The PDK used here is IHP SG13G2 with a modified .lib file: the timing, capacitance and power values were changed, while the .lef, .gds and wire RC files are unchanged. All results below are for the modified .lib, and differ from what the original PDK gives.

==> src/rtl/jstk_pkg.sv <==
// Shared types, packet field offsets, FSM states and pulse-mapping helpers
// for the joystick-driven servo block.
package jstk_pkg;

  typedef logic [9:0]  pos_t;
  typedef logic [11:0] us_t;

  // Bit offsets of the fields inside the 40-bit packet
  localparam int X_LO_BIT = 32;
  localparam int X_HI_BIT = 24;
  localparam int Y_LO_BIT = 16;
  localparam int Y_HI_BIT = 8;
  localparam int BTN_BIT  = 0;

  localparam int POS_CENTER = 512;

  typedef enum logic [1:0] {RUN, SAMPLE, SLEW} state_t;

  function automatic us_t pos_to_us(pos_t p, int pmin, int pmax);
    us_t sum;
    sum = us_t'(pmin) + us_t'(p);
    return (sum > us_t'(pmax)) ? us_t'(pmax) : sum;
  endfunction

  function automatic pos_t apply_deadband(pos_t p, int db);
    int d;
    d = int'(p) - POS_CENTER;
    if (d < 0) d = -d;
    return (d <= db) ? pos_t'(POS_CENTER) : p;
  endfunction

endpackage

==> src/rtl/jstk_servo_drive_pwm_ch.sv <==
// One servo channel: current pulse width, per-frame slew limiting and the
// registered PWM compare against the shared microsecond counter.
module servo_pwm_ch
  import jstk_pkg::*;
#(
  parameter int UW        = 15,
  parameter int PULSE_RST = 1512,
  parameter int SLEW_STEP = 50
) (
  input  logic          clk,
  input  logic          rst,
  input  us_t           target,
  input  logic          slew,
  input  logic [UW-1:0] us_cnt,
  output logic          pwm
);

  localparam us_t STEP = us_t'(SLEW_STEP);

  us_t  cur_q, cur_d;
  logic pwm_q, pwm_d;

  always_comb begin
    cur_d = cur_q;
    if (slew) begin
      if (target >= cur_q) begin
        cur_d = ((target - cur_q) <= STEP) ? target : cur_q + STEP;
      end else begin
        cur_d = ((cur_q - target) <= STEP) ? target : cur_q - STEP;
      end
    end
    pwm_d = 32'(us_cnt) < 32'(cur_q);
  end

  always_ff @(posedge clk) begin
    if (rst) begin
      cur_q <= us_t'(PULSE_RST);
      pwm_q <= 1'b0;
    end else begin
      cur_q <= cur_d;
      pwm_q <= pwm_d;
    end
  end

  assign pwm = pwm_q;

endmodule

==> src/rtl/jstk_servo_drive.sv <==
// Joystick packet to dual 50 Hz servo PWM: timebase, sample/slew FSM, fields.
// Optional centre deadband is enabled by defining JSTK_DEADBAND_EN.
module jstk_servo_drive #(
  parameter int US_DIV       = 100,
  parameter int PERIOD_US    = 20000,
  parameter int PULSE_MIN_US = 1000,
  parameter int PULSE_MAX_US = 2000,
  parameter int SLEW_STEP_US = 50,
  parameter int DEADBAND     = 32
) (
  input  logic        clk,
  input  logic        rst,
  input  logic [39:0] din,
  output logic        pwm_x,
  output logic        pwm_y,
  output logic [9:0]  pos_x,
  output logic [9:0]  pos_y,
  output logic [2:0]  btn,
  output logic        frame_tick
);
  import jstk_pkg::*;

  localparam int PW = (US_DIV > 1) ? $clog2(US_DIV) : 1;
  localparam int UW = $clog2(PERIOD_US);

  logic [PW-1:0] presc_q, presc_d;
  logic [UW-1:0] us_q, us_d;
  logic          preroll_q, preroll_d;
  logic          tick_q, tick_d;
  state_t        state_q, state_d;
  pos_t          pos_x_q, pos_x_d, pos_y_q, pos_y_d;
  logic [2:0]    btn_q, btn_d;
  pos_t          x_raw, y_raw, x_sel, y_sel;
  us_t           tgt_x, tgt_y;
  logic          sample, slew;
  logic          unused_bits;

  assign x_raw = {din[X_HI_BIT+1:X_HI_BIT], din[X_LO_BIT+7:X_LO_BIT]};
  assign y_raw = {din[Y_HI_BIT+1:Y_HI_BIT], din[Y_LO_BIT+7:Y_LO_BIT]};
  assign unused_bits = ^{din[31:26], din[15:10], din[7:3], 32'(DEADBAND)};

`ifdef JSTK_DEADBAND_EN
  assign x_sel = apply_deadband(x_raw, DEADBAND);
  assign y_sel = apply_deadband(y_raw, DEADBAND);
`else
  assign x_sel = x_raw;
  assign y_sel = y_raw;
`endif

  // The microsecond just after reset is a pre-roll: us_cnt holds at 0 through
  // the first prescaler wrap so the first frame starts US_DIV cycles later.
  always_comb begin
    presc_d   = presc_q + 1'b1;
    us_d      = us_q;
    preroll_d = preroll_q;
    if (presc_q == PW'(US_DIV - 1)) begin
      presc_d   = '0;
      preroll_d = 1'b0;
      if (!preroll_q) begin
        us_d = (us_q == UW'(PERIOD_US - 1)) ? '0 : us_q + 1'b1;
      end
    end
    tick_d = (presc_d == '0) && (us_d == '0);
  end

  always_comb begin
    state_d = state_q;
    sample  = 1'b0;
    slew    = 1'b0;
    case (state_q)
      RUN:     if (tick_q) state_d = SAMPLE;
      SAMPLE: begin
        sample  = 1'b1;
        state_d = SLEW;
      end
      SLEW: begin
        slew    = 1'b1;
        state_d = RUN;
      end
      default: state_d = RUN;
    endcase
    pos_x_d = sample ? x_sel : pos_x_q;
    pos_y_d = sample ? y_sel : pos_y_q;
    btn_d   = sample ? din[BTN_BIT+2:BTN_BIT] : btn_q;
  end

  always_ff @(posedge clk) begin
    if (rst) begin
      presc_q   <= '0;
      us_q      <= '0;
      preroll_q <= 1'b1;
      tick_q    <= 1'b0;
      state_q   <= RUN;
      pos_x_q   <= pos_t'(POS_CENTER);
      pos_y_q   <= pos_t'(POS_CENTER);
      btn_q     <= '0;
    end else begin
      presc_q   <= presc_d;
      us_q      <= us_d;
      preroll_q <= preroll_d;
      tick_q    <= tick_d;
      state_q   <= state_d;
      pos_x_q   <= pos_x_d;
      pos_y_q   <= pos_y_d;
      btn_q     <= btn_d;
    end
  end

  // Targets follow the latched positions, so they are stable during SLEW
  assign tgt_x = pos_to_us(pos_x_q, PULSE_MIN_US, PULSE_MAX_US);
  assign tgt_y = pos_to_us(pos_y_q, PULSE_MIN_US, PULSE_MAX_US);

  servo_pwm_ch #(
    .UW        (UW),
    .PULSE_RST (PULSE_MIN_US + POS_CENTER),
    .SLEW_STEP (SLEW_STEP_US)
  ) u_ch_x (
    .clk    (clk),
    .rst    (rst),
    .target (tgt_x),
    .slew   (slew),
    .us_cnt (us_q),
    .pwm    (pwm_x)
  );

  servo_pwm_ch #(
    .UW        (UW),
    .PULSE_RST (PULSE_MIN_US + POS_CENTER),
    .SLEW_STEP (SLEW_STEP_US)
  ) u_ch_y (
    .clk    (clk),
    .rst    (rst),
    .target (tgt_y),
    .slew   (slew),
    .us_cnt (us_q),
    .pwm    (pwm_y)
  );

  assign pos_x      = pos_x_q;
  assign pos_y      = pos_y_q;
  assign btn        = btn_q;
  assign frame_tick = tick_q;

endmodule

==> config.mk <==
export PLATFORM = ihp-sg13g2
export DESIGN_NAME = jstk_servo_drive
export DESIGN_NICKNAME = d
export VERILOG_FILES = /design/src/rtl/jstk_pkg.sv /design/src/rtl/jstk_servo_drive_pwm_ch.sv /design/src/rtl/jstk_servo_drive.sv
export SDC_FILE = /design/constraint.sdc
export NUM_CORES = 1
export LEC_CHECK = 0
export BUFFER_PORTS_ARGS = -buffer_cell sg13g2_buf_4
export CAP_MARGIN = 20
export CORE_MARGIN = 20
export CORE_UTILIZATION = 43
export DETAILED_ROUTE_END_ITERATION = 8
export GPL_ROUTABILITY_DRIVEN = 0
export GPL_TIMING_DRIVEN = 0
export LIB_FILES = /design/modified/sg13g2_stdcell_typ_1p20V_25C.lib
export PLACE_DENSITY = 0.65
export SYNTH_ARGS = -nofsm -noshare
export SYNTH_HDL_FRONTEND = slang
export SYNTH_SLANG_ARGS = --single-unit
==> constraint.sdc <==
create_clock -name clk -period 3 [get_ports clk]
set_input_delay 0.45 -clock clk [delete_from_list [all_inputs] [get_ports clk]]
set_output_delay 0.45 -clock clk [all_outputs]
set_load 0.01 [all_outputs]
==> ihp-sg13g2_excerpts/config.mk <==
# Excerpt of ihp-sg13g2/config.mk
# A value set with ?= is a default, which the design's own settings replace.
export DONT_USE_CELLS += \
sg13g2_lgcp_1 \
sg13g2_sighold \
sg13g2_slgcp_1 \
sg13g2_dfrbp_2
export MIN_ROUTING_LAYER    ?= Metal2
export MAX_ROUTING_LAYER    ?= Metal5
==> ihp-sg13g2_excerpts/tech.lef <==
# Excerpt of ihp-sg13g2/lef/sg13g2_tech.lef
LAYER Metal2
  TYPE ROUTING ;
  DIRECTION VERTICAL ;
  PITCH 0.48 ;
  WIDTH 0.20 ;
END Metal2
LAYER Metal3
  TYPE ROUTING ;
  DIRECTION HORIZONTAL ;
  PITCH 0.42 ;
  WIDTH 0.20 ;
END Metal3
LAYER Metal4
  TYPE ROUTING ;
  DIRECTION VERTICAL ;
  PITCH 0.48 ;
  WIDTH 0.20 ;
END Metal4
LAYER Metal5
  TYPE ROUTING ;
  DIRECTION HORIZONTAL ;
  PITCH 0.42 ;
  WIDTH 0.20 ;
END Metal5
# Excerpt of ihp-sg13g2/lef/sg13g2_stdcell.lef
SITE CoreSite
  CLASS CORE ;
  SIZE 0.48 BY 3.78 ;
END CoreSite
==> ihp-sg13g2_excerpts/setRC.tcl <==
# Excerpt of ihp-sg13g2/setRC.tcl
# Resistance in kohm and capacitance in pF, per um of wire. Final timing uses extracted values instead.
set_layer_rc -layer Metal2 -resistance 2.53519E-03 -capacitance 1.69121E-04
set_layer_rc -layer Metal3 -resistance 1.54329E-03 -capacitance 1.82832E-04
set_layer_rc -layer Metal4 -resistance 6.31424E-04 -capacitance 1.66454E-04
set_layer_rc -layer Metal5 -resistance 6.84051E-04 -capacitance 8.57431E-05
set_wire_rc -signal -resistance 2.07259E-03 -capacitance 1.73072E-04
set_wire_rc -clock -resistance 2.48603E-03 -capacitance 1.44812E-04
==> ihp-sg13g2_excerpts/modified/cells.lib <==
/* modified .lib (not the original values) */
/* An excerpt, not the whole library; the values are the modified ones that the flow read. It holds,
   for a selection of cell families, the type with the most total area after synthesis of the first
   run. It also covers part of the worst setup path after synthesis of the first run. Delay tables
   are given for some arcs of that path, cut to the rows and columns near its slews and loads. Where
   several tables fit an arc's edges, the slowest sets its delay; tables that set no delay on this
   path are left out. Further tables are examples, with their first few index points only.
   Everything else is left out. */
/* /design/modified/sg13g2_stdcell_typ_1p20V_25C.lib (modified) */
library (sg13g2_stdcell_typ_1p20V_25C) {
  delay_model : table_lookup;
  capacitive_load_unit (1,pf);
  leakage_power_unit : "1pW";
  time_unit : "1ns";
  voltage_unit : "1V";
  input_threshold_pct_fall : 50;
  input_threshold_pct_rise : 50;
  nom_voltage : 1.2;
  output_threshold_pct_fall : 50;
  output_threshold_pct_rise : 50;
  slew_lower_threshold_pct_fall : 20;
  slew_lower_threshold_pct_rise : 20;
  slew_upper_threshold_pct_fall : 80;
  slew_upper_threshold_pct_rise : 80;
  power_lut_template (POWER_7x7ds1) {
    variable_1 : input_transition_time;
    variable_2 : total_output_net_capacitance;
  }
  lu_table_template (TIMING_DELAY_7x7ds1) {
    variable_1 : input_net_transition;
    variable_2 : total_output_net_capacitance;
  }
  power_lut_template (passive_POWER_7x1ds1) {
    variable_1 : input_transition_time;
  }
  cell (sg13g2_a21oi_1) {
    area : 9.072;
    cell_leakage_power : 124.78;
    pin (Y) {
      direction : "output";
      function : "!((A1*A2)+B1)";
      timing () {
        related_pin : "A2";
        timing_sense : negative_unate;
        timing_type : combinational;
        cell_rise (TIMING_DELAY_7x7ds1) {
          index_1 ("0.0186, 0.0966");
          index_2 ("0.001, 0.0234");
          values ( \
            "0.0346157, 0.117464", \
            "0.0523684, 0.138371" \
          );
        }
      }
      internal_power () {
        related_pin : "B1";
        rise_power (POWER_7x7ds1) {
          index_1 ("0.0186, 0.0966");
          index_2 ("0.001, 0.0234");
          values ( \
            "0.0020284, 0.00243311", \
            "0.00197463, 0.00220801" \
          );
        }
      }
    }
    pin (A1) {
      direction : "input";
      capacitance : 0.00250155;
    }
    pin (A2) {
      direction : "input";
      capacitance : 0.00253108;
    }
    pin (B1) {
      direction : "input";
      capacitance : 0.00238898;
    }
  }
  cell (sg13g2_and2_1) {
    area : 9.072;
    cell_leakage_power : 152.747;
    pin (X) {
      direction : "output";
      function : "(A*B)";
    }
    pin (A) {
      direction : "input";
      capacitance : 0.00221203;
    }
    pin (B) {
      direction : "input";
      capacitance : 0.00220642;
    }
  }
  cell (sg13g2_and3_2) {
    area : 12.7008;
    pin (X) {
      direction : "output";
      function : "(A*B*C)";
      timing () {
        related_pin : "C";
        timing_sense : positive_unate;
        timing_type : combinational;
        cell_rise (TIMING_DELAY_7x7ds1) {
          index_1 ("0.0186, 0.0966");
          index_2 ("0.001, 0.0468");
          values ( \
            "0.11751, 0.201086", \
            "0.145731, 0.229567" \
          );
        }
      }
    }
    pin (A) {
      direction : "input";
      capacitance : 0.00222238;
    }
    pin (B) {
      direction : "input";
      capacitance : 0.00219585;
    }
    pin (C) {
      direction : "input";
      capacitance : 0.00219922;
    }
  }
  cell (sg13g2_buf_1) {
    area : 7.2576;
    cell_leakage_power : 113.627;
    pin (X) {
      direction : "output";
      function : "A";
    }
    pin (A) {
      direction : "input";
      capacitance : 0.0024671;
    }
  }
  cell (sg13g2_buf_8) {
    area : 23.5872;
    pin (X) {
      direction : "output";
      function : "A";
      timing () {
        related_pin : "A";
        timing_sense : positive_unate;
        timing_type : combinational;
        cell_rise (TIMING_DELAY_7x7ds1) {
          index_1 ("0.0186, 0.0966");
          index_2 ("0.001, 0.1872, 0.312");
          values ( \
            "0.0664858, 0.153166, 0.205368", \
            "0.111477, 0.199557, 0.251581" \
          );
        }
      }
    }
    pin (A) {
      direction : "input";
      capacitance : 0.0093367;
    }
  }
  cell (sg13g2_dfrbpq_1) {
    area : 48.9888;
    cell_leakage_power : 321.625;
    pin (Q) {
      direction : "output";
      function : "IQ";
      timing () {
        related_pin : "CLK";
        timing_sense : non_unate;
        timing_type : rising_edge;
        cell_rise (TIMING_DELAY_7x7ds1) {
          index_1 ("0.0186, 0.0966");
          index_2 ("0.001, 0.0234, 0.039");
          values ( \
            "0.112545, 0.15952, 0.190708", \
            "0.139596, 0.186985, 0.218256" \
          );
        }
      }
    }
    pin (CLK) {
      direction : "input";
      capacitance : 0.00354519;
      internal_power () {
        rise_power (passive_POWER_7x1ds1) {
          index_1 ("0.0186, 0.0966, 0.174");
          values ( \
            "0.0117096, 0.0113001, 0.0113281" \
          );
        }
      }
    }
    pin (D) {
      direction : "input";
      capacitance : 0.00181711;
    }
    pin (RESET_B) {
      direction : "input";
      capacitance : 0.00651092;
    }
    ff (IQ,IQN) {
      clear : "RESET_B'";
      clocked_on : "CLK";
      next_state : "D";
    }
  }
  cell (sg13g2_inv_1) {
    area : 5.4432;
    cell_leakage_power : 56.0728;
    pin (Y) {
      direction : "output";
      function : "!(A)";
      timing () {
        related_pin : "A";
        timing_sense : negative_unate;
        timing_type : combinational;
        cell_rise (TIMING_DELAY_7x7ds1) {
          index_1 ("0.0186, 0.0966, 0.174");
          index_2 ("0.001, 0.0234, 0.039");
          values ( \
            "0.0183026, 0.0755582, 0.114042", \
            "0.0354517, 0.113367, 0.153384", \
            "0.0440188, 0.143317, 0.188001" \
          );
        }
      }
    }
    pin (A) {
      direction : "input";
      capacitance : 0.00298215;
    }
  }
  cell (sg13g2_mux2_1) {
    area : 18.144;
    cell_leakage_power : 162.584;
    pin (X) {
      direction : "output";
      function : "(!S*A0)+(S*A1)";
      timing () {
        related_pin : "S";
        timing_sense : negative_unate;
        timing_type : combinational;
        when : "(A0 * !A1)";
        cell_fall (TIMING_DELAY_7x7ds1) {
          index_1 ("0.0186, 0.0966");
          index_2 ("0.001, 0.0234");
          values ( \
            "0.0942528, 0.139185", \
            "0.116955, 0.161838" \
          );
        }
      }
    }
    pin (A0) {
      direction : "input";
      capacitance : 0.00275274;
    }
    pin (A1) {
      direction : "input";
      capacitance : 0.00285576;
    }
    pin (S) {
      direction : "input";
      capacitance : 0.00499981;
    }
  }
  cell (sg13g2_nand2_1) {
    area : 7.2576;
    cell_leakage_power : 108.869;
    pin (Y) {
      direction : "output";
      function : "!(A*B)";
    }
    pin (A) {
      direction : "input";
      capacitance : 0.00282821;
    }
    pin (B) {
      direction : "input";
      capacitance : 0.00291856;
    }
  }
  cell (sg13g2_nand4_1) {
    area : 10.8864;
    pin (Y) {
      direction : "output";
      function : "!(A*B*C*D)";
      timing () {
        related_pin : "D";
        timing_sense : negative_unate;
        timing_type : combinational;
        cell_fall (TIMING_DELAY_7x7ds1) {
          index_1 ("0.0186, 0.0966, 0.174");
          index_2 ("0.001, 0.0234");
          values ( \
            "0.0746607, 0.234801", \
            "0.0979146, 0.260987", \
            "0.11385, 0.282092" \
          );
        }
      }
    }
    pin (A) {
      direction : "input";
      capacitance : 0.00281361;
    }
    pin (B) {
      direction : "input";
      capacitance : 0.00295013;
    }
    pin (C) {
      direction : "input";
      capacitance : 0.00296849;
    }
    pin (D) {
      direction : "input";
      capacitance : 0.00293935;
    }
  }
  cell (sg13g2_nor2_1) {
    area : 7.2576;
    cell_leakage_power : 103.654;
    pin (Y) {
      direction : "output";
      function : "!(A+B)";
      timing () {
        related_pin : "A";
        timing_sense : negative_unate;
        timing_type : combinational;
        cell_rise (TIMING_DELAY_7x7ds1) {
          index_1 ("0.0186, 0.0966, 0.174");
          index_2 ("0.001, 0.0234, 0.039");
          values ( \
            "0.0285246, 0.117584, 0.178633", \
            "0.0446152, 0.138747, 0.200002", \
            "0.0533582, 0.157213, 0.21925" \
          );
        }
      }
    }
    pin (A) {
      direction : "input";
      capacitance : 0.00297987;
    }
    pin (B) {
      direction : "input";
      capacitance : 0.00286068;
    }
  }
  cell (sg13g2_o21ai_1) {
    area : 9.072;
    cell_leakage_power : 141.837;
    pin (Y) {
      direction : "output";
      function : "!((A1+A2)*B1)";
      timing () {
        related_pin : "A1";
        timing_sense : negative_unate;
        timing_type : combinational;
        cell_rise (TIMING_DELAY_7x7ds1) {
          index_1 ("0.0186, 0.0966");
          index_2 ("0.001, 0.0234, 0.039");
          values ( \
            "0.0688467, 0.230336, 0.340914", \
            "0.0982087, 0.263713, 0.374582" \
          );
        }
      }
      internal_power () {
        related_pin : "B1";
        rise_power (POWER_7x7ds1) {
          index_1 ("0.0186, 0.0966, 0.174");
          index_2 ("0.001, 0.0234, 0.039");
          values ( \
            "0.00163983, 0.00213711, 0.00212973", \
            "0.00149133, 0.00190857, 0.0019463", \
            "0.0016349, 0.0017685, 0.00190053" \
          );
        }
      }
    }
    pin (A1) {
      direction : "input";
      capacitance : 0.00343898;
    }
    pin (A2) {
      direction : "input";
      capacitance : 0.00340741;
    }
    pin (B1) {
      direction : "input";
      capacitance : 0.00327382;
    }
  }
  cell (sg13g2_or2_1) {
    area : 9.072;
    cell_leakage_power : 81.5754;
    pin (X) {
      direction : "output";
      function : "(A+B)";
    }
    pin (A) {
      direction : "input";
      capacitance : 0.00259219;
    }
    pin (B) {
      direction : "input";
      capacitance : 0.00241198;
    }
  }
  cell (sg13g2_or4_1) {
    area : 14.5152;
    pin (X) {
      direction : "output";
      function : "(A+B+C+D)";
      timing () {
        related_pin : "B";
        timing_sense : positive_unate;
        timing_type : combinational;
        cell_rise (TIMING_DELAY_7x7ds1) {
          index_1 ("0.0186, 0.0966");
          index_2 ("0.001, 0.0234, 0.039");
          values ( \
            "0.076785, 0.155291, 0.205821", \
            "0.124343, 0.203257, 0.253731" \
          );
        }
      }
    }
    pin (A) {
      direction : "input";
      capacitance : 0.00271724;
    }
    pin (B) {
      direction : "input";
      capacitance : 0.00262201;
    }
    pin (C) {
      direction : "input";
      capacitance : 0.00258761;
    }
    pin (D) {
      direction : "input";
      capacitance : 0.0025014;
    }
  }
  cell (sg13g2_tiehi) {
    area : 7.2576;
    cell_leakage_power : 40.0656;
    pin (L_HI) {
      direction : "output";
      function : "1";
    }
  }
  cell (sg13g2_xnor2_1) {
    area : 14.5152;
    cell_leakage_power : 177.238;
    pin (Y) {
      direction : "output";
      function : "!(A^B)";
      timing () {
        related_pin : "A";
        timing_sense : non_unate;
        timing_type : combinational;
        cell_rise (TIMING_DELAY_7x7ds1) {
          index_1 ("0.0186, 0.0966");
          index_2 ("0.001, 0.0234");
          values ( \
            "0.0407971, 0.139811", \
            "0.0614534, 0.163937" \
          );
        }
      }
    }
    pin (A) {
      direction : "input";
      capacitance : 0.00590288;
    }
    pin (B) {
      direction : "input";
      capacitance : 0.00534273;
    }
  }
}
Results with the modified .lib:
After elaboration in Yosys (flattened, before gate mapping)
Cells that the tools add are included.

storage, ports and cells
  bits in registers = 75
  bits of input ports = 42
  output and inout bits = 26
  word-level logic and storage cells = 59

cells by class
  add/sub/neg operators = 12
  magnitude comparators = 10
  equal/unequal tests = 5
  mux-type cells = 16
  reductions and logical operators = 4

operator list
  operator                                               number
  2-to-1 mux 12 bit                                      6
  <= comparator 12 x 6 -> 1 bit (second input constant)  4
  2-to-1 mux 15 bit                                      3
  less-than comparator 15 x 12 -> 1 bit                  2
  adder 12 x 6 -> 12 bit (second input constant)         2
  >= comparator 11 x 12 -> 1 bit                         2
  subtractor 11 x 12 -> 12 bit                           2
  subtractor 12 x 11 -> 12 bit                           2
  subtractor 12 x 6 -> 12 bit (second input constant)    2
  adder 10 x 10 -> 11 bit (first input constant)         2
  > comparator 11 bit (second input constant)            2
  2-to-1 mux 11 bit                                      2
  adder 15 x 1 -> 15 bit (second input constant)         1
  == test 15 bit (second input constant)                 1
  logical NOT 15 bit                                     1
  adder 7 x 1 -> 7 bit (second input constant)           1
  == test 7 bit (second input constant)                  1
  logical NOT 7 bit                                      1
  2-to-1 mux 7 bit                                       1
  one-hot mux 2 bit (2 select lines)                     1
  == test 2 x 1 -> 1 bit (second input constant)         1
  == test 2 bit (second input constant)                  1
  logical NOT 2 bit                                      1
  2-to-1 mux 1 bit                                       2
  other kinds (3)                                        3

Logic depth before layout (Yosys ltp)
Gate-level depths: netlist of the first run.

  depth in word-level cells = 7
  gate-level depth with buffers = 17
  mapped depth without buffers = 11

Cells and area by module
From an unflattened synthesis of the first run, not the netlist that was laid out.

second synthesis, totals
  cells, all modules = 1,123
  area total of the unflattened synthesis = 14,000.7 µm²

by module, submodules not included
  module            instances  cells an instance  area each (µm²)  sequential area each (µm²)
  servo_pwm_ch      2          405                4,568.2          636.9
  jstk_servo_drive  1          313                4,864.4          2,400.5

Worst setup path before layout of the first run
Ideal clock, no wire load.

  path type = register -> register
  start point = register pos_y_q[8], in the netlist pos_y[8]
  end point = register u_ch_y.cur_q[1]
  library setup time = 0.087 ns
  data arrival time = 1.933 ns
  data required time = 2.913 ns
  setup slack = 0.981 ns
  cell stages (with the launch flop) = 17
  buffers on the path = 5
  period minus slack after synthesis = 2.019 ns
  cell sequence = dfrbpq_1 buf_8 nand4_1 buf_4 o21ai_1 or4_1 and3_2 buf_8 and4_1 or4_1 and4_1 and3_2 buf_8 mux2_1 buf_8 mux2_1 a21oi_1

between the ends
  cells in the longest elaborated chain, start to end = 7
  elaborated cells between the ends (all ways) = 11
  those cells by class = 3 x add/sub; 4 x order compare; 4 x mux

ends and longest elaborated chain
  item                                                                                 RTL line                                                      source
  start: declaration                                                                   jstk_servo_drive.sv:31                                        pos_t pos_x_q, pos_x_d, pos_y_q, pos_y_d;
  start signal: assignment                                                             jstk_servo_drive.sv:95                                        pos_y_q <= pos_t'(POS_CENTER);
  start signal: assignment                                                             jstk_servo_drive.sv:104                                       pos_y_q <= pos_y_d;
  adder 10 x 10 -> 11 bit (*)                                                          jstk_pkg.sv:21                                                sum = us_t'(pmin) + us_t'(p);
  > comparator 11 bit                                                                  jstk_pkg.sv:22                                                return (sum > us_t'(pmax)) ? us_t'(pmax) : sum;
  2-to-1 mux 11 bit (*)                                                                jstk_pkg.sv:22
  subtractor 12 x 11 -> 12 bit / subtractor 11 x 12 -> 12 bit (equally long branches)  jstk_servo_drive_pwm_ch.sv:29, jstk_servo_drive_pwm_ch.sv:27
  <= comparator 12 x 6 -> 1 bit, on equally long branches                              jstk_servo_drive_pwm_ch.sv:29, jstk_servo_drive_pwm_ch.sv:27
  2-to-1 mux 12 bit, on equally long branches                                          jstk_servo_drive_pwm_ch.sv:29, jstk_servo_drive_pwm_ch.sv:27
  2-to-1 mux 12 bit (*)                                                                jstk_servo_drive_pwm_ch.sv:26                                 if (target >= cur_q) begin
  end signal: assignment                                                               jstk_servo_drive_pwm_ch.sv:37                                 cur_q <= us_t'(PULSE_RST);
  end signal: assignment                                                               jstk_servo_drive_pwm_ch.sv:40                                 cur_q <= cur_d;
  end: declaration                                                                     jstk_servo_drive_pwm_ch.sv:20                                 us_t cur_q, cur_d;

Every way passes the cells marked *; elsewhere a longest branch is shown, timed or not.
A chain may end at the register's enable or synchronous reset.

Final worst setup path of the first run
  start point = register pos_y_q[9], in the netlist pos_y[9]
  end point = register u_ch_y.cur_q[0]

The elaborated chain is that of the path after synthesis.

The excerpt's cells in the synthesized netlist of the first run
instances and area
  library cell      number  area (µm²)
  dfrbpq_1          75      3,674.2
  o21ai_1           133     1,206.6
  a21oi_1           121     1,097.7
  nand2_1           149     1,081.4
  nor2_1            141     1,023.3
  xnor2_1           69      1,001.5
  buf_1             100     725.8
  mux2_1            25      453.6
  buf_8             19      448.2
  and2_1            33      299.4
  inv_1             54      293.9
  or2_1             26      235.9
  nand4_1           17      185.1
  or4_1             10      145.2
  and3_2            2       25.4
  tiehi             1       7.3
  other types (26)  500     5,714.3
  all cells         1,475   17,618.5

Cell delays on the worst setup path before layout of the first run
Ideal clock, no wire load.

start of the path
  path type = register -> register
  launch clock arrival = 0.0000 ns

arcs
  library cell  timing arc  edges         slew at the input (ns)  fanout  load (pF)  cell delay (ns)  output arrival (ns)
  dfrbpq_1      CLK -> Q    rise -> rise  0.0000                  2       0.0195     0.1448           0.1448
  buf_8         A -> X      rise -> rise  0.0635                  10      0.0313     0.1066           0.2514
  nand4_1       D -> Y      rise -> fall  0.0368                  1       0.0039     0.1006           0.3520
  buf_4         A -> X      fall -> fall  0.0748                  10      0.0296     0.1303           0.4823
  o21ai_1       A1 -> Y     fall -> rise  0.0462                  5       0.0143     0.1759           0.6581
  or4_1         C -> X      rise -> rise  0.1841                  1       0.0022     0.1555           0.8136
  and3_2        B -> X      rise -> rise  0.0311                  1       0.0095     0.1342           0.9479
  buf_8         A -> X      rise -> rise  0.0454                  5       0.0152     0.0886           1.0364
  and4_1        D -> X      rise -> rise  0.0267                  1       0.0027     0.1398           1.1762
  or4_1         B -> X      rise -> rise  0.0366                  1       0.0022     0.0920           1.2682
  and4_1        B -> X      rise -> rise  0.0273                  2       0.0053     0.1380           1.4062
  and3_2        C -> X      rise -> rise  0.0448                  1       0.0095     0.1425           1.5487
  buf_8         A -> X      rise -> rise  0.0440                  5       0.0152     0.0878           1.6365
  mux2_1        A1 -> X     rise -> rise  0.0267                  1       0.0095     0.0715           1.7080
  buf_8         A -> X      rise -> rise  0.0381                  6       0.0184     0.0859           1.7939
  mux2_1        S -> X      rise -> fall  0.0282                  1       0.0025     0.1000           1.8939
  a21oi_1       A2 -> Y     fall -> rise  0.0236                  1       0.0018     0.0387           1.9326

at the end point
  data arrival time = 1.9326 ns
  data required time = 2.9132 ns
  setup slack = 0.9806 ns

Results with the modified .lib:
==> results of run 1 <==
==> cells in the mapped netlist, drive strengths merged (25+ instances only) <==
cell / instances / area (µm²)
nand2: 151 / 1100
inv: 57 / 319
or2: 27 / 247
nor2: 142 / 1030
buf: 156 / 1680
dfrbpq: 75 / 3670
xnor2: 69 / 1000
and2: 33 / 299
nand2b: 42 / 381
a221oi: 75 / 1090
mux2: 25 / 454
a21oi: 124 / 1140
nand3: 62 / 562
o21ai: 133 / 1210
nor4: 39 / 457
a22oi: 29 / 315
a21o: 39 / 495
nor2b: 44 / 399
nor3: 62 / 570
==> power by group <==
part           switching, mW  internal (mW)
sequential           0.00259           1.40
combinational         0.0343         0.0230
clock                  0.412          0.927
total                  0.449           2.35
==> per-stage QoR <==
step	utilization	setup WS [ps]	cells	cell area [µm²]	hold WS (ps)
finish	0.513	200	1713	20400	207
global placement	0.475	684	1598	18900	203
global route	0.513	23.1	1713	20400	180
floorplan	-	981	1549	18200	188
CTS	0.513	192	1713	20400	187
detailed placement	0.492	217	1691	19500	202
==> what timing repair did <==
item,CTS,global route
gates resized for setup,0,2
endpoints found under the setup margin,0,5
setup buffers,0,0
==> cell type report <==
cell class | instances | area (µm²) | share of cell area
Timing Repair Buffer | 142 | 1390 | 0.0682
Sequential cell | 75 | 3670 | 0.180
Clock buffer | 22 | 822 | 0.0404
Multi-Input combinational cell | 1186 | 11900 | 0.586
Buffer | 156 | 1680 | 0.0827
Tie cell | 75 | 544 | 0.0267
Inverter | 57 | 319 | 0.0157
==> path summary, 6_finish.rpt <==
path	startpoint	to	slack, ps	cells after the start
worst min register to register	frame_tick$_SDFF_PP0_	state_q[0]$_SDFFE_PP0P_	210	2
worst max register to register	pos_y[9]$_SDFFE_PP1P_	u_ch_y.cur_q[0]$_SDFFE_PP0P_	200	18
worst max-delay path	pos_y[9]$_SDFFE_PP1P_	u_ch_y.cur_q[0]$_SDFFE_PP0P_	200	18
worst min-delay path	frame_tick$_SDFF_PP0_	state_q[0]$_SDFFE_PP0P_	210	2
==> cell families (layout without fill, tap and decap cells) <==
kind of cell              Yosys count  in the layout  synth area share
DFF                                75             75             0.209
muxes                              25             25            0.0257
xor gates and xnor gates           80             80            0.0659
other                               1             75          0.000412
AOI/OAI and AO/OA                 400            400             0.241
buffers and inverters             213            377             0.114
and+or+nand+nor                   681            681             0.345
==> registers in the layout, summed over array words and instances, names as in the netlist <==
name          count
frame_tick        1
pos_x            10
u_ch_x.cur_q     12
pos_y            10
presc_q           7
state_q           2
u_ch_y.pwm        1
preroll_q         1
u_ch_x.pwm        1
u_ch_y.cur_q     12
us_q             15
btn               3
==> worst min-delay path, cell delays in order, from the launching register on <==
cell	delay, ps
dfrbpq_1	130
inv_1	30
nor4_1	30
==> metal layers <==
metal / vias to the layer above / track usage
Metal5: - / 0
Metal4: 25 / 0.000892
Metal3: 497 / 0.189
Metal2: 5283 / 0.243
Metal1: 5662 / -
==> results.json, run 1 <==
{
  "cts_made_buffers": 17,
  "yosys_most_used_dff": "dfrbpq_1",
  "viasPerCell": 6.69,
  "skew_ps": 7.94,
  "start_kind": "register",
  "hold_viol_final": 0,
  "final_common_cell": "buf_1",
  "fin_tns_setup_ps": 0,
  "wl_um": 47700,
  "syn_avg_cell_area_um2": 11.9,
  "crit_fanout": 8,
  "hold_path.class": "reg2reg",
  "metal4_length_um": 2530,
  "highest_layer": "Metal5",
  "drv_fanout": 1,
  "dr_wl_metal3_um": 23100,
  "grt-ovfl-total": 0,
  "drt_iter0_drc": 926,
  "antennaDiodeCount": 0,
  "layout.nets": 1752,
  "coreArea_mm2": 0.0397,
  "setup_violations": 0,
  "ys_seq_area_frac": 0.209,
  "wl_per_cell_um": 27.8,
  "ir_drop_mv": 5.93,
  "hpwl_um": 39000,
  "grt_pass1_vias": 11300,
  "end_kind": "register",
  "period_needed_ps": 2800,
  "dr.pass1.iters": 5,
  "worst_slew_pin_slew_ps": 458,
  "ys_ff_latch": 75,
  "critPathBufInv": 7,
  "status": "complete, but fails checks",
  "portBuffers": 49,
  "grt_max_degree": 17,
  "cts_root_buffer": "buf_8",
  "grt_pass1_wl_um": 73800,
  "slew_viol_final": 0,
  "design.die.area_mm2": 0.0588,
  "yosys_warnings": 1,
  "clock_latency_ps": 380,
  "dieHeight_um": 242,
  "relSlewSlack": 0.817,
  "syn_to_final_growth_pct": 15.6,
  "violations": "max-fanout violations",
  "cts.path.max_buffers": 2,
  "synth_area_mm2": 0.0176,
  "fin_crit_sh": 0.933,
  "drive_gt1_frac": 0.0858,
  "final_cell_mix": "buf_1, nand2_1, nor2_1",
  "worstPathRequired_ps": 3290,
  "max_freq_mhz": 357,
  "nFillCells": 2447,
  "grt.total_usage": 0.107,
  "crit_type": "reg2reg",
  "critPathMaxStageDelay_ps": 280,
  "antenna_found_initial": 0,
  "power_mw": 2.80,
  "drc_errors": 0,
  "ys_types": 42,
  "ctsHoldBuffers": 0,
  "wl_metal2_um": 21800,
  "start_util": 0.444,
  "row_count": 52,
  "cp_cell_sequence": "buf_8 > buf_1 > nand4_1 > buf_4 > buf_1 > o21ai_1 > or4_1 > and3_2 > buf_8 > and4_1 > or4_1 > and4_1 > and3_2 > buf_8 > mux2_1 > buf_8 > nand4_1 > a21oi_1",
  "synthCells": 1475,
  "cts_tree": "built",
  "antenna_left": 0,
  "cts.clk_slew.worst_paths_ps": 40,
  "cp_common_cell": "buf_8",
  "p_per_area_mw_per_mm2": 138,
  "die_w_um": 242,
  "taps": 0,
  "htreeDepth": 4,
  "vias": 11500,
  "ioPinCount": 68,
  "drv_cap": 0,
  "critPathSlowestCell": "buf_1",
  "rsz0062_at_grt": "no",
  "critPathArrivalTime_ps": 3090,
  "cp_top_family": "simple AND/OR/NAND/NOR gates",
  "cts_sinks": 75,
  "p_leak_nw": 992
}
(Power assumes the default switching activity.)
==> run 2, diff against run 1 <==
--- a/config.mk
+++ b/config.mk
@@ -14,6 +14,7 @@
 export GPL_TIMING_DRIVEN = 0
 export LIB_FILES = /design/modified/sg13g2_stdcell_typ_1p20V_25C.lib
 export PLACE_DENSITY = 0.65
+export REMOVE_ABC_BUFFERS = 1
 export SYNTH_ARGS = -nofsm -noshare
 export SYNTH_HDL_FRONTEND = slang
 export SYNTH_SLANG_ARGS = --single-unit
Results with the modified .lib:
==> run 2 against run 1 <==
Against the previous run:
- the flow still finishes with violations (max-fanout violations)
- die area is the same
- largest power group unchanged
- via count shrank 3.6%
- fmax shrank 0.23%
- worst setup slack lost 6.5 ps
- combinational power shrank 6.6%
- global-route usage shrank 1.1 points
- total power shrank 1.0%
- clock-buffer cell count is the same
- flip-flop and latch count is the same
- clock skew shrank 2.7 ps
- non-clock buffer count shrank 73
==> results.json, run 2 (synthesis results as in run 1) <==
{
  "final_common_cell": "buf_1",
  "clock_latency_ps": 370,
  "cts.path.max_buffers": 2,
  "cp_cell_sequence": "buf_1 > buf_1 > a21o_1 > buf_1 > o21ai_1 > xnor2_1 > o21ai_1 > o21ai_1 > buf_4 > a21oi_2 > xnor2_1 > buf_1 > nand2_2 > o21ai_1 > buf_2 > nand4_1 > a21oi_1",
  "worst_slew_pin_slew_ps": 518,
  "critPathBufInv": 6,
  "htreeDepth": 4,
  "grt.total_usage": 0.0963,
  "p_sw_mw": 0.422,
  "critPathArrivalTime_ps": 3090,
  "cts_sinks": 75,
  "grt_pass1_vias": 10700,
  "ctsHoldBuffers": 0,
  "violations": "max-fanout violations",
  "critPathMaxStageDelay_ps": 270,
  "cts_root_buffer": "buf_8",
  "end_kind": "register",
  "max_freq_mhz": 356,
  "drc_errors": 0,
  "antenna_left": 0,
  "critPathSlowestCell": "buf_1",
  "fin_crit_sh": 0.936,
  "worst_slack_ps": 193,
  "drive_gt1_frac": 0.0652,
  "die_w_um": 242,
  "wl_metal2_um": 20700,
  "place_area_mm2": 0.0183,
  "top_regs": "us_q (15), u_ch_x.cur_q (12), u_ch_y.cur_q (12)",
  "hold_path.class": "reg2reg",
  "antennaDiodeCount": 0,
  "drv_cap": 0,
  "grt_max_degree": 17,
  "portBuffers": 50,
  "p_int_mw": 2.35,
  "wl_per_cell_um": 26.4,
  "hpwl_um": 34300,
  "syn_to_final_growth_pct": 9.90,
  "seqPwrFrac": 0.507,
  "drt_iter0_drc": 784,
  "start_kind": "register",
  "p_leak_nw": 1010,
  "switching_share": 0.152,
  "vias": 11100,
  "final_cell_mix": "buf_1, nand2_1, nor2_1",
  "stdcell_count": 1640,
  "drv_fanout": 1,
  "final_area_mm2": 0.0194,
  "nFillCells": 2492,
  "dieHeight_um": 242,
  "top_register": "us_q",
  "cts.clk_slew.worst_paths_ps": 40,
  "pwr-share-comb": 0.019,
  "worst_hold_slack_ps": 208,
  "coreArea_mm2": 0.0397,
  "crit_type": "reg2reg",
  "cp_top_family": "buffers and inverters",
  "ioPinCount": 68,
  "dr_wl_metal3_um": 20100,
  "skew_ps": 5.27,
  "taps": 0,
  "design.die.area_mm2": 0.0588,
  "row_count": 52,
  "grt_pass1_wl_um": 68100,
  "start_util": 0.444,
  "cts_made_buffers": 17,
  "metal4_length_um": 2420,
  "largest_reg_flops": 15,
  "cts_tree": "built",
  "crit_fanout": 8,
  "slew_viol_final": 0,
  "place_inst": 1596,
  "p_per_area_mw_per_mm2": 143,
  "layout.nets": 1679,
  "place_ws_ps": -184,
  "status": "complete, but fails checks",
  "grt-ovfl-total": 0,
  "period_needed_ps": 2810,
  "post-route-util": 0.487,
  "wl_um": 43200,
  "relSlewSlack": 0.793,
  "viasPerCell": 6.74,
  "dr.pass1.iters": 5,
  "hold_viol_final": 0,
  "antenna_found_initial": 0,
  "worstPathRequired_ps": 3290,
  "pwr-share-clk": 0.473,
  "setup_violations": 0,
  "ir_drop_mv": 5.49
}
## run 2: repair_timing
item | CTS | global route
gates resized for setup | 1 | 10
pin swaps | 4 | 8
setup buffers | 8 | 15
gates cloned | 0 | 0
setup endpoints to repair | 15 | 22
## run 2: routing by layer
layer,global-route usage,vias up,part of all wire
Metal3,0.163,452,0.47
Metal1,-,5514,-
Metal2,0.228,5091,0.48
Metal4,0.00104,2,0.056
Metal5,0,-,0.00014
## run 2: tightest hold or removal path, delay by kind of cell (launching register included)
family	cells	cell delay, ps
flops	1	130
buf+inv	1	30
simple gates	1	20
## run 2: path summary, 6_finish.rpt
check	from	end	slack (ps)	cells after the start
setup reg to reg	pos_x[4]$_SDFFE_PP0P_	u_ch_x.cur_q[0]$_SDFFE_PP0P_	190	17
hold reg to reg	frame_tick$_SDFF_PP0_	state_q[0]$_SDFFE_PP0P_	210	2
setup / recovery	pos_x[4]$_SDFFE_PP0P_	u_ch_x.cur_q[0]$_SDFFE_PP0P_	190	17
hold / removal	frame_tick$_SDFF_PP0_	state_q[0]$_SDFFE_PP0P_	210	2
## run 2: layout make-up
type | instances | area, µm² | share of cell area
inverter | 57 | 319 | 0.0165
clock buffer | 22 | 822 | 0.0424
sequential | 75 | 3670 | 0.190
multi-input combinational | 1186 | 11900 | 0.616
tie | 75 | 544 | 0.0281
timing repair buffer | 225 | 2070 | 0.107
## run 2: power by group through the flow
stage	Clock [mW]	Combinational, mW	Sequential (mW)
2_1_floorplan	0	0.0186	1.42
5_1_grt	1.38	0.0601	1.41
6_report	1.31	0.0537	1.41
3_3_place_gp	0	0.0489	1.42
4_1_cts	1.34	0.0529	1.41
3_5_place_dp	0	0.0526	1.42
## run 2: through the flow
stage,power (mW),setup TNS [ps]
after floorplan,1.44,0
after global placement,1.47,-322
after detailed placement,1.48,-1040
after CTS,2.80,0
after global routing,2.85,-4.76
final,2.78,0
